<file path="src/rtl/cpu_pkg.sv">
// cpu_pkg: constants and types shared by the CPU front end.
//   - opcode encodings (top three bits of every instruction word)
//   - default instruction / program-counter widths
//   - instruction-fetch FSM state enum
//   - performance-counter width and a saturating increment helper
package cpu_pkg;

    localparam int unsigned INSTR_W_DEF = 16;
    localparam int unsigned PC_W_DEF    = 8;
    localparam int unsigned OPC_W       = 3;
    localparam int unsigned PERF_W      = 16;

    typedef enum logic [OPC_W-1:0] {
        OP_LW   = 3'b000,
        OP_SW   = 3'b001,
        OP_JMP  = 3'b010,
        OP_ADD  = 3'b011,
        OP_ADDI = 3'b100,
        OP_SUB  = 3'b101
    } opcode_e;

    typedef enum logic [1:0] {
        IF_IDLE  = 2'd0,
        IF_FETCH = 2'd1,
        IF_FULL  = 2'd2
    } if_state_e;

    // Increment that sticks at all-ones instead of wrapping.
    function automatic logic [PERF_W-1:0] sat_inc(input logic [PERF_W-1:0] v);
        return (v == {PERF_W{1'b1}}) ? v : v + PERF_W'(1);
    endfunction

endpackage

</file>
<file path="src/rtl/if_id_reg.sv">
// if_id_reg: IF/ID pipeline slot holding one fetched instruction.
// Ports:
//   clk, rst_n          clock, asynchronous active-low reset
//   load_i              capture instr_i/pc_i and mark the slot valid
//   clear_i             mark the slot empty (contents retained)
//   instr_i, pc_i       incoming instruction word and its address
//   valid_o, instr_o, pc_o  registered slot contents
module if_id_reg
    import cpu_pkg::*;
#(
    parameter int unsigned PC_W    = PC_W_DEF,
    parameter int unsigned INSTR_W = INSTR_W_DEF
) (
    input  logic               clk,
    input  logic               rst_n,
    input  logic               load_i,
    input  logic               clear_i,
    input  logic [INSTR_W-1:0] instr_i,
    input  logic [PC_W-1:0]    pc_i,
    output logic               valid_o,
    output logic [INSTR_W-1:0] instr_o,
    output logic [PC_W-1:0]    pc_o
);

    logic               valid_q, valid_d;
    logic [INSTR_W-1:0] instr_q, instr_d;
    logic [PC_W-1:0]    pc_q,    pc_d;

    // Load wins over clear; the FSM never raises both in one cycle.
    always_comb begin
        valid_d = valid_q;
        instr_d = instr_q;
        pc_d    = pc_q;
        if (load_i) begin
            valid_d = 1'b1;
            instr_d = instr_i;
            pc_d    = pc_i;
        end else if (clear_i) begin
            valid_d = 1'b0;
        end
    end

    always_ff @(posedge clk or negedge rst_n) begin
        if (!rst_n) begin
            valid_q <= 1'b0;
            instr_q <= '0;
            pc_q    <= '0;
        end else begin
            valid_q <= valid_d;
            instr_q <= instr_d;
            pc_q    <= pc_d;
        end
    end

    assign valid_o = valid_q;
    assign instr_o = instr_q;
    assign pc_o    = pc_q;

endmodule

</file>
<file path="src/rtl/if_stage.sv">
// if_stage: instruction-fetch stage. Requests one word at a time from
// instruction memory, parks it in the IF/ID slot until decode consumes
// it, then fetches the next word (or the jump target).
// Ports:
//   clk, rst_n                 clock, asynchronous active-low reset
//   imem_req, imem_addr        fetch request and word address (registered)
//   imem_rdata, imem_valid     fetched word, one-cycle response pulse
//   if_valid, if_instr, if_pc  IF/ID slot contents
//   if_opcode                  opcode field of if_instr (combinational)
//   id_ready                   decode consumes the slot this cycle
//   jmp, jmp_target            redirect applied on consume
//   perf_fetch, perf_stall     saturating counters, only when the
//                              IF_PERF_CNT_EN macro is defined
module if_stage
    import cpu_pkg::*;
#(
    parameter int unsigned PC_W    = PC_W_DEF,
    parameter int unsigned INSTR_W = INSTR_W_DEF
) (
    input  logic               clk,
    input  logic               rst_n,
    output logic               imem_req,
    output logic [PC_W-1:0]    imem_addr,
    input  logic [INSTR_W-1:0] imem_rdata,
    input  logic               imem_valid,
    output logic               if_valid,
    output logic [INSTR_W-1:0] if_instr,
    output logic [PC_W-1:0]    if_pc,
    output logic [OPC_W-1:0]   if_opcode,
    input  logic               id_ready,
    input  logic               jmp,
    input  logic [PC_W-1:0]    jmp_target
`ifdef IF_PERF_CNT_EN
    ,
    output logic [PERF_W-1:0]  perf_fetch,
    output logic [PERF_W-1:0]  perf_stall
`endif
);

    if_state_e        state_q, state_d;
    logic [PC_W-1:0]  pc_q, pc_d;
    logic             req_q, req_d;
    logic             slot_load;
    logic             slot_clear;

    // Next-state, next-pc and slot control.
    always_comb begin
        state_d    = state_q;
        pc_d       = pc_q;
        slot_load  = 1'b0;
        slot_clear = 1'b0;
        unique case (state_q)
            IF_IDLE: begin
                state_d = IF_FETCH;
            end
            IF_FETCH: begin
                if (imem_valid) begin
                    slot_load = 1'b1;
                    pc_d      = pc_q + PC_W'(1);
                    state_d   = IF_FULL;
                end
            end
            IF_FULL: begin
                if (id_ready) begin
                    slot_clear = 1'b1;
                    state_d    = IF_FETCH;
                    if (jmp) begin
                        pc_d = jmp_target;
                    end
                end
            end
            default: begin
                state_d = IF_IDLE;
            end
        endcase
        // Request is registered from the next state so it is high for
        // exactly the cycles spent in FETCH.
        req_d = (state_d == IF_FETCH);
    end

    always_ff @(posedge clk or negedge rst_n) begin
        if (!rst_n) begin
            state_q <= IF_IDLE;
            pc_q    <= '0;
            req_q   <= 1'b0;
        end else begin
            state_q <= state_d;
            pc_q    <= pc_d;
            req_q   <= req_d;
        end
    end

    assign imem_req  = req_q;
    assign imem_addr = pc_q;

    if_id_reg #(
        .PC_W    (PC_W),
        .INSTR_W (INSTR_W)
    ) u_if_id_reg (
        .clk     (clk),
        .rst_n   (rst_n),
        .load_i  (slot_load),
        .clear_i (slot_clear),
        .instr_i (imem_rdata),
        .pc_i    (pc_q),
        .valid_o (if_valid),
        .instr_o (if_instr),
        .pc_o    (if_pc)
    );

    assign if_opcode = if_instr[INSTR_W-1 -: OPC_W];

`ifdef IF_PERF_CNT_EN
    logic [PERF_W-1:0] perf_fetch_q;
    logic [PERF_W-1:0] perf_stall_q;

    // Captured instructions and decode back-pressure cycles.
    always_ff @(posedge clk or negedge rst_n) begin
        if (!rst_n) begin
            perf_fetch_q <= '0;
            perf_stall_q <= '0;
        end else begin
            if (slot_load) begin
                perf_fetch_q <= sat_inc(perf_fetch_q);
            end
            if ((state_q == IF_FULL) && !id_ready) begin
                perf_stall_q <= sat_inc(perf_stall_q);
            end
        end
    end

    assign perf_fetch = perf_fetch_q;
    assign perf_stall = perf_stall_q;
`endif

endmodule

</file>
<file path="config.mk">
export PLATFORM = asap7
export DESIGN_NAME = if_stage
export DESIGN_NICKNAME = d
export VERILOG_FILES = /design/src/rtl/cpu_pkg.sv /design/src/rtl/if_id_reg.sv /design/src/rtl/if_stage.sv
export SDC_FILE = /design/constraint.sdc
export NUM_CORES = 1
export LEC_CHECK = 0
export BUFFER_PORTS_ARGS = -buffer_cell BUFx4_ASAP7_75t_R
export CAP_MARGIN = 15
export CORE_MARGIN = 1.2
export CORE_UTILIZATION = 55
export CORNER = BC
export DETAILED_ROUTE_END_ITERATION = 12
export MAX_ROUTING_LAYER = M5
export PLACE_DENSITY = 0.82
export SLEW_MARGIN = 20
export SYNTH_ARGS = -nofsm -noshare
export SYNTH_HDL_FRONTEND = slang
export SYNTH_HIERARCHICAL = 1
export SYNTH_MINIMUM_KEEP_SIZE = 0
export SYNTH_SLANG_ARGS = --single-unit
</file>
<file path="constraint.sdc">
# times in ps, capacitances in fF
create_clock -name clk -period 520 [get_ports clk]
set_clock_uncertainty 20 [all_clocks]
set_input_delay 78 -clock clk [delete_from_list [all_inputs] [get_ports clk]]
set_output_delay 78 -clock clk [all_outputs]
set_load 2 [all_outputs]
</file>
== Yosys cells after proc, flatten, opt, wreduce, memory -nomap -nowiden ==
Cells that the tools add are included.

* Register bits after elaboration: 36
* Bits of input ports: 29
* Output and inout bits: 37
* Word-level logic and storage cells: 30

* Add/sub/neg operators: 1
* Eq/ne operators: 6
* Mux-type cells: 13
* Reductions and logical operators: 4

{| class="wikitable"
|+ Operators with widths
! operator !! number
|-
| 2-to-1 mux 8 bit || 3
|-
| one-hot mux 8 bit (2 select lines) || 1
|-
| adder 8 x 1 -> 8 bit, second input constant || 1
|-
| 2-to-1 mux 1 bit || 6
|-
| inequality test 2 bit, second input constant || 3
|-
| one-hot mux 2 bit (3 select lines) || 1
|-
| equality test 2 x 1 -> 1 bit, second input constant || 2
|-
| 2-to-1 mux 2 bit || 2
|-
| AND reduction 4 bit || 1
|-
| nonzero test 2 bit || 2
|-
| equality test 2 bit, second input constant || 1
|-
| zero test 2 bit || 1
|}

== Longest topological paths before layout ==
Gate-level depths: netlist (run 1).

* Depth after elaboration: 4
* Depth in mapped cells: 6
* Mapped depth without buffers: 5

== Cells and area by module ==
Netlist (run 1), hierarchy kept.

{| class="wikitable"
|+ Modules (own cells, without submodules)
! module !! times used !! cells each !! area an instance (um^2)
|-
| if_id_reg || 1 || 105 || 15.790
|-
| if_stage || 1 || 80 || 10.702
|}

== Least setup slack after synthesis (run 1) ==
No wires, ideal clock.

* Path kind: input -> register
* From: input port imem_valid
* To: register pc_q[4] (netlist: imem_addr[4])
* Library setup time: 14.9 ps
* Arrival: 174.8 ps
* Required time: 485.1 ps
* Setup slack: 310.3 ps
* Stages on the path: 5
* Path buffers: 0
* Cells stage by stage: INVx1 -> OR3x2 -> INVx2 -> AND5x1 -> AO221x1

* Longest elaborated chain between the ends: 2

{| class="wikitable"
|+ Ends and longest elaborated chain
! element !! RTL line !! RTL
|-
| from (decl) || if_stage.sv:25 || <nowiki>input logic imem_valid,</nowiki>
|-
| inequality test 2 bit (no line) || -- ||
|-
| AND reduction 4 bit (no line) || -- ||
|-
| to (signal assigned) || if_stage.sv:88 || <nowiki>pc_q <= pc_d;</nowiki>
|-
| to (decl) || if_stage.sv:41 || <nowiki>logic [PC_W-1:0] pc_q, pc_d;</nowiki>
|}

No other way between the ends.
A chain may end at the register's enable or synchronous reset.

== Worst setup path after layout (run 1) ==
* From: register state_q[0]
* To: register u_if_id_reg.pc_q[6] (netlist: u_if_id_reg/pc_o[6])

* Longest elaborated chain between the ends: 2

{| class="wikitable"
|+ Ends and longest elaborated chain
! element !! RTL line !! RTL
|-
| from (decl) || if_stage.sv:40 || <nowiki>if_state_e state_q, state_d;</nowiki>
|-
| from (signal assigned) || if_stage.sv:87 || <nowiki>state_q <= state_d;</nowiki>
|-
| equality test 2 x 1 -> 1 bit || if_stage.sv:52 || <nowiki>unique case (state_q)</nowiki>
|-
| 2-to-1 mux 1 bit || if_stage.sv:52 ||
|-
| named net slot_load || if_stage.sv:43 || <nowiki>logic slot_load;</nowiki>
|-
| to (signal assigned) || if_id_reg.sv:51 || <nowiki>pc_q <= pc_d;</nowiki>
|-
| to (decl) || if_id_reg.sv:27 || <nowiki>logic [PC_W-1:0] pc_q, pc_d;</nowiki>
|}

The timed path passes the listed nets, and every way through them passes these cells.

==> flow_metrics.tcl, run 1 <==
set metrics [dict create \
    status "finished clean" \
    final_nets 310 \
    sequentialPowerShare 0.343 \
    cts_buffers 5 \
    dp_hpwl_um 402 \
    grt_pass1_wl_um 862 \
    syn_to_final_growth_pct 35.1 \
    wirelength_um 511 \
    n_antenna_cell 0 \
    placed_area_um2 35.1 \
    setup_violations 0 \
    r2r_slack_ps 261 \
    io_pins 66 \
    clock-sinks 35 \
    crit-reg2reg-launch "state_q[0]" \
    total_power_uw 570 \
    fmax_mhz 3860 \
    p_int_uw 366 \
    synth-xor-area-share 0 \
    leakagePower_nw 17.6 \
    wire_per_inst_um 1.54 \
    htree_levels 2 \
    cts_resized 0 \
    track_usage 0.100 \
    cts_root_buf "BUFx2" \
    m3_wirelength_um 243 \
    overflow 0 \
    firstDrtPassIters 4 \
    synth_seq_area_share 0.501 \
    cts_tree "built" \
    hold_buffers 0 \
    ff2ff_path_depth 4 \
    required_ps 534 \
    critPathKind "flop to flop" \
    worst_pin_slew_ps 78.9 \
    ys_ff_latch 35 \
    regArea_um2 13.3 \
    routed_via_density 5.80 \
    power_frac_comb 0.547 \
    synth_compound_area_frac 0.227 \
    crit_start "state_q[0]" \
    syn-cell-area_um2 26.5 \
    cts_setup_buffers 0 \
    initial_utilization 0.572 \
    layout-drive-gt1-share 0.482 \
    fin_ws_ps 261 \
    arrival_ps 273 \
    nFillCells 252 \
    synthAdderAreaFrac 0 \
    pre_cts_slack_ps 247 \
    r2r_end "u_if_id_reg/pc_o[6]" \
    drv_slew 0 \
    dr.first_iter.drc_count 24 \
    antenna_left 0 \
    power_density_nw_per_um2 15900 \
    wl_m4_um 49 \
    ir_drop_uv 2830 \
    ys_warn_count 33 \
    dieArea_um2 87.2 \
    core_area_um2 46.3 \
    cp_max_fo 29 \
    highest_layer "M5" \
    pwr-share-clk 0.111 \
    synth_cells 185 \
    final_area_um2 35.8 \
    synth_comb_area_leader "compound AO/OA/AOI/OAI gates" \
    worstHoldStart "u_if_id_reg/valid_o" \
    vias 1925 \
    m2_length_um 182 \
    clk_pin_slew_ps 23 \
    syn_avg_cell_area_um2 0.143 \
    gp_congestion 0.533 \
    die_w_um 9.34 \
    clock_latency_ps 37 \
    die_h_um 9.34 \
    synth_ff_type "DFFASRHQNx1" \
    p_switching_uw 204 \
    clockBufferDepth 2 \
    layout_min_cycle_time_ps 259 \
    holdPathStages 1 \
    min_delay_worst_endpoint "u_if_id_reg/valid_o" \
    async_flop_share 1.00 \
    maxCapViolations 0 \
    slew_headroom 0.753 \
    swShare 0.358 \
    fp-row-count 25 \
    cp-end-kind "flop" \
    fin_crit_sh 0.498 \
    grt_pass1_vias 1919 \
    yosys.area_share.simple 0.161 \
    startpoint_type "flop" \
    multiInputGateArea_um2 10.3 \
    rsz0062_at_grt "no" \
    hold_violations 0 \
    fin_setup_tns_ps 0 \
    min_path_type "flop to flop" \
    drcViolationCount 0 \
    grt_start_max_net_pins 36 \
    portBuffers 65 \
    yosys.cell_types.count 33 \
]
final cells by class:
cell class | instances | area share
clock buffer | 8 | 0.0208
inverter | 40 | 0.0521
multi-input combinational | 99 | 0.288
sequential | 35 | 0.371
tap | 50 | 0.0407
tie | 35 | 0.0428
timing repair buffer | 65 | 0.185
through the flow:
stage / cells / util / hold slack (ps)
floorplan: 218 / - / 16.9
global placement: 324 / 0.757 / 18.3
detailed placement: 324 / 0.757 / 18.6
CTS: 332 / 0.773 / 18.6
global route: 332 / 0.773 / 19.8
finish: 332 / 0.773 / 18.5
power by group through the flow:
stage	Clock [mW]	Sequential, mW	Combinational [mW]
floorplan	0	0.190	0.222
global placement	0	0.198	0.311
detailed placement	0	0.198	0.313
CTS	0.0640	0.195	0.314
global route	0.0672	0.198	0.327
finish	0.0631	0.195	0.311
state kept, by name, summed over array words and instances, names as in the netlist:
name,flops
u_if_id_reg/pc_o,8
u_if_id_reg/valid_o,1
imem_addr,8
u_if_id_reg/instr_o,16
state_q,2
per-layer routing:
metal	up-vias	GRT usage
M4	45	0.0317
M7	-	-
M1	752	-
M6	0	-
M2	996	0.165
M5	0	0.0340
M3	132	0.147
worst max-delay path by stage:
stage,endpoint,depth (start not counted)
final,u_if_id_reg/pc_o[6],4
after global placement,u_if_id_reg/instr_o[4],6
after CTS,u_if_id_reg/instr_o[2],4
after floorplan,imem_addr[4],5
after global routing,u_if_id_reg/pc_o[6],4
after detailed placement,u_if_id_reg/instr_o[4],6
cells in the final DEF, fill, tap and decap left out, types with 2 or more instances in the layout:
cell,count
AND2x2,28
AND3x1,5
AO21x1,9
AO21x2,20
AO22x1,6
AO32x1,2
AOI22x1,2
BUFx2,7
BUFx4,65
DFFASRHQNx1,35
INVx1,36
INVx2,2
NAND2x1,2
NAND2x2,2
NOR2x1,2
OA211x2,2
OA21x2,3
OAI21x1,2
OAI22x1,3
OR3x2,2
OR4x1,2
TIEHIx1,35
kinds of logic after synthesis:
kind of cell | Yosys count
AOI/OAI and AO/OA | 53
buffers and inverters | 49
and+or+nand+nor | 46
DFF | 35
other | 2
synth_stat cells, types with 3 or more instances:
| cell type | n | share of area |
|---|---|---|
| INVx1 | 36 | 0.059 |
| DFFASRHQNx1 | 35 | 0.50 |
| AND2x2 | 28 | 0.092 |
| AO21x2 | 20 | 0.077 |
| AO21x1 | 9 | 0.030 |
| AO22x1 | 6 | 0.030 |
| AND3x1 | 5 | 0.017 |
| BUFx2 | 3 | 0.0083 |
| BUFx6f | 3 | 0.017 |
| OA21x2 | 3 | 0.012 |
| OAI22x1 | 3 | 0.017 |
worst max-delay path: stages (launching register included):
cell and delay (ps):
DFFASRHQNx1 74, OR3x2 47, INVx2 39, INVx3 37
AO21x2 28
Power figures use the tool's default switching activity.
==> run 2: changes to the inputs <==
--- a/config.mk
+++ b/config.mk
@@ -8,11 +8,11 @@
 export BUFFER_PORTS_ARGS = -buffer_cell BUFx4_ASAP7_75t_R
 export CAP_MARGIN = 15
 export CORE_MARGIN = 1.2
-export CORE_UTILIZATION = 55
+export CORE_UTILIZATION = 52
 export CORNER = BC
 export DETAILED_ROUTE_END_ITERATION = 12
 export MAX_ROUTING_LAYER = M5
-export PLACE_DENSITY = 0.82
+export PLACE_DENSITY = 0.78
 export SLEW_MARGIN = 20
 export SYNTH_ARGS = -nofsm -noshare
 export SYNTH_HDL_FRONTEND = slang
==> constraint.sdc (replaced) <==
# times in ps, capacitances in fF
create_clock -name clk -period 264 [get_ports clk]
set_clock_uncertainty 20 [all_clocks]
set_input_delay 39.6 -clock clk [delete_from_list [all_inputs] [get_ports clk]]
set_output_delay 39.6 -clock clk [all_outputs]
set_load 2 [all_outputs]
==> run 2 against run 1 <==
Effect of this change:
- fmax increased by 8.8%
- highest routed layer unchanged
- die area increased by 4.3%
- largest cell class unchanged
- total power increased by 94%
- largest power group unchanged
- global-route usage about the same
- core utilization decreased by 2.2 points
- sequential cell count unchanged
- combinational power increased by 100%
- hold slack got worse by 17 ps
- worst setup slack got worse by 240 ps
==> flow_metrics.tcl, run 2 (synthesis results as in run 1) <==
set metrics [dict create \
    status "finished clean" \
    ir_drop_uv 5710 \
    layout_common_cells "BUFx4 (65), INVx1 (36), DFFASRHQNx1 (35), TIEHIx1 (35), AND2x2 (28)" \
    hold_buffers 2 \
    min_path_type "input pin to asynchronous set/reset pin" \
    grt_pass1_wl_um 888 \
    hold_violations 0 \
    antenna_left 0 \
    cts_root_buf "BUFx2" \
    io_pins 66 \
    required_ps 268 \
    gp_congestion 0.556 \
    startpoint_type "flop" \
    critPathKind "flop to flop" \
    drv_slew 0 \
    wl_m4_um 47 \
    worst_pin_slew_ps 69.3 \
    vias 1968 \
    overflow 0 \
    die_h_um 9.54 \
    wire_per_inst_um 1.59 \
    dp.cells 326 \
    fmax_mhz 4200 \
    fin_setup_tns_ps 0 \
    layout-drive-gt1-share 0.488 \
    grt_start_max_net_pins 36 \
    nFillCells 265 \
    dp_hpwl_um 412 \
    firstDrtPassIters 3 \
    slew_headroom 0.784 \
    total_power_mw 1.10 \
    htree_levels 2 \
    portBuffers 65 \
    slowest_stage "DFFASRHQNx1" \
    initial_utilization 0.555 \
    largest_reg_flops 16 \
    cts_buffers 5 \
    cp-end-kind "flop" \
    layout_min_cycle_time_ps 238 \
    critPathTopFamily "buffers and inverters" \
    syn_to_final_growth_pct 35.4 \
    highest_layer "M5" \
    clock_latency_ps 37 \
    wirelength_um 534 \
    cts_setup_buffers 0 \
    arrival_ps 242 \
    m3_wirelength_um 241 \
    fin_crit_sh 0.901 \
    final_util 0.751 \
    cts_resized 0 \
    cp_max_fo 19 \
    clock-sinks 35 \
    regArea_um2 13.3 \
    rsz0062_at_grt "no" \
    fp-row-count 25 \
    mostFrequentLayoutCell "BUFx4" \
    max_stage_delay_ps 57 \
    grt_pass1_vias 1928 \
    track_usage 0.0999 \
    n_antenna_cell 0 \
    clockBufferDepth 2 \
    routed_via_density 5.87 \
    multiInputGateArea_um2 10.3 \
    core_area_um2 47.7 \
    path_buf_inv 3 \
    final_nets 314 \
    setup_violations 0 \
    die_w_um 9.54 \
    dr.first_iter.drc_count 28 \
    maxCapViolations 0 \
    drcViolationCount 0 \
    leakagePower_nw 17.6 \
    dieArea_um2 91.0 \
    final_cells 335 \
    crit_chain "INVx5 -> OR3x2 -> INVx2 -> BUFx3 -> AND2x2 -> AO21x2" \
    cts_tree "built" \
    power_density_nw_per_um2 30700 \
    clk_pin_slew_ps 22 \
    m2_length_um 209 \
]
-- run 2: cell type report --
| cell class | count | area share |
|---|---|---|
| clock buffers | 6 | 0.0122 |
| repair buffers | 69 | 0.194 |
| multi-input cells | 99 | 0.287 |
| flip-flops and latches | 35 | 0.370 |
| tie cells | 35 | 0.0427 |
| inverters | 40 | 0.0520 |
| clock inverters | 1 | 0.00203 |
| well taps | 50 | 0.0406 |
-- run 2: per-stage QoR --
stage	cell area, um2	setup slack, ps	hold WS (ps)
3_3_place_gp	35.2	36.2	18.3
4_1_cts	35.9	29.1	1.24
3_5_place_dp	35.2	32.9	18.7
6_report	35.9	26.0	1.76
5_1_grt	35.9	20.5	0.719
2_1_floorplan	27.9	72.5	2.70
-- run 2: path summary, 6_finish.rpt --
path	startpoint	end	slack, ps	cells past startpoint
setup / recovery	state_q[1]	u_if_id_reg/pc_o[3]	26	6
hold / removal	rst_n	imem_addr[6]	2	2
setup reg to reg	state_q[1]	u_if_id_reg/pc_o[3]	26	6
hold reg to reg	u_if_id_reg/valid_o	u_if_id_reg/valid_o	19	1
max in group asynchronous	rst_n	u_if_id_reg/instr_o[10]	201	2
min in group clk	id_ready	state_q[1]	2	3
-- run 2: where the power goes --
part | internal [mW] | switching (mW) | leakage [nW]
clock network | 0.0325 | 0.0640 | 0.310
registers | 0.322 | 0.0528 | 3.96
logic | 0.343 | 0.289 | 13.4
-- run 2: metal layers --
metal | track usage | up-vias
M3 | 0.143 | 123
M4 | 0.0329 | 42
M1 | - | 759
M6 | - | 0
M2 | 0.172 | 1044
M5 | 0.0294 | 0
M7 | - | -
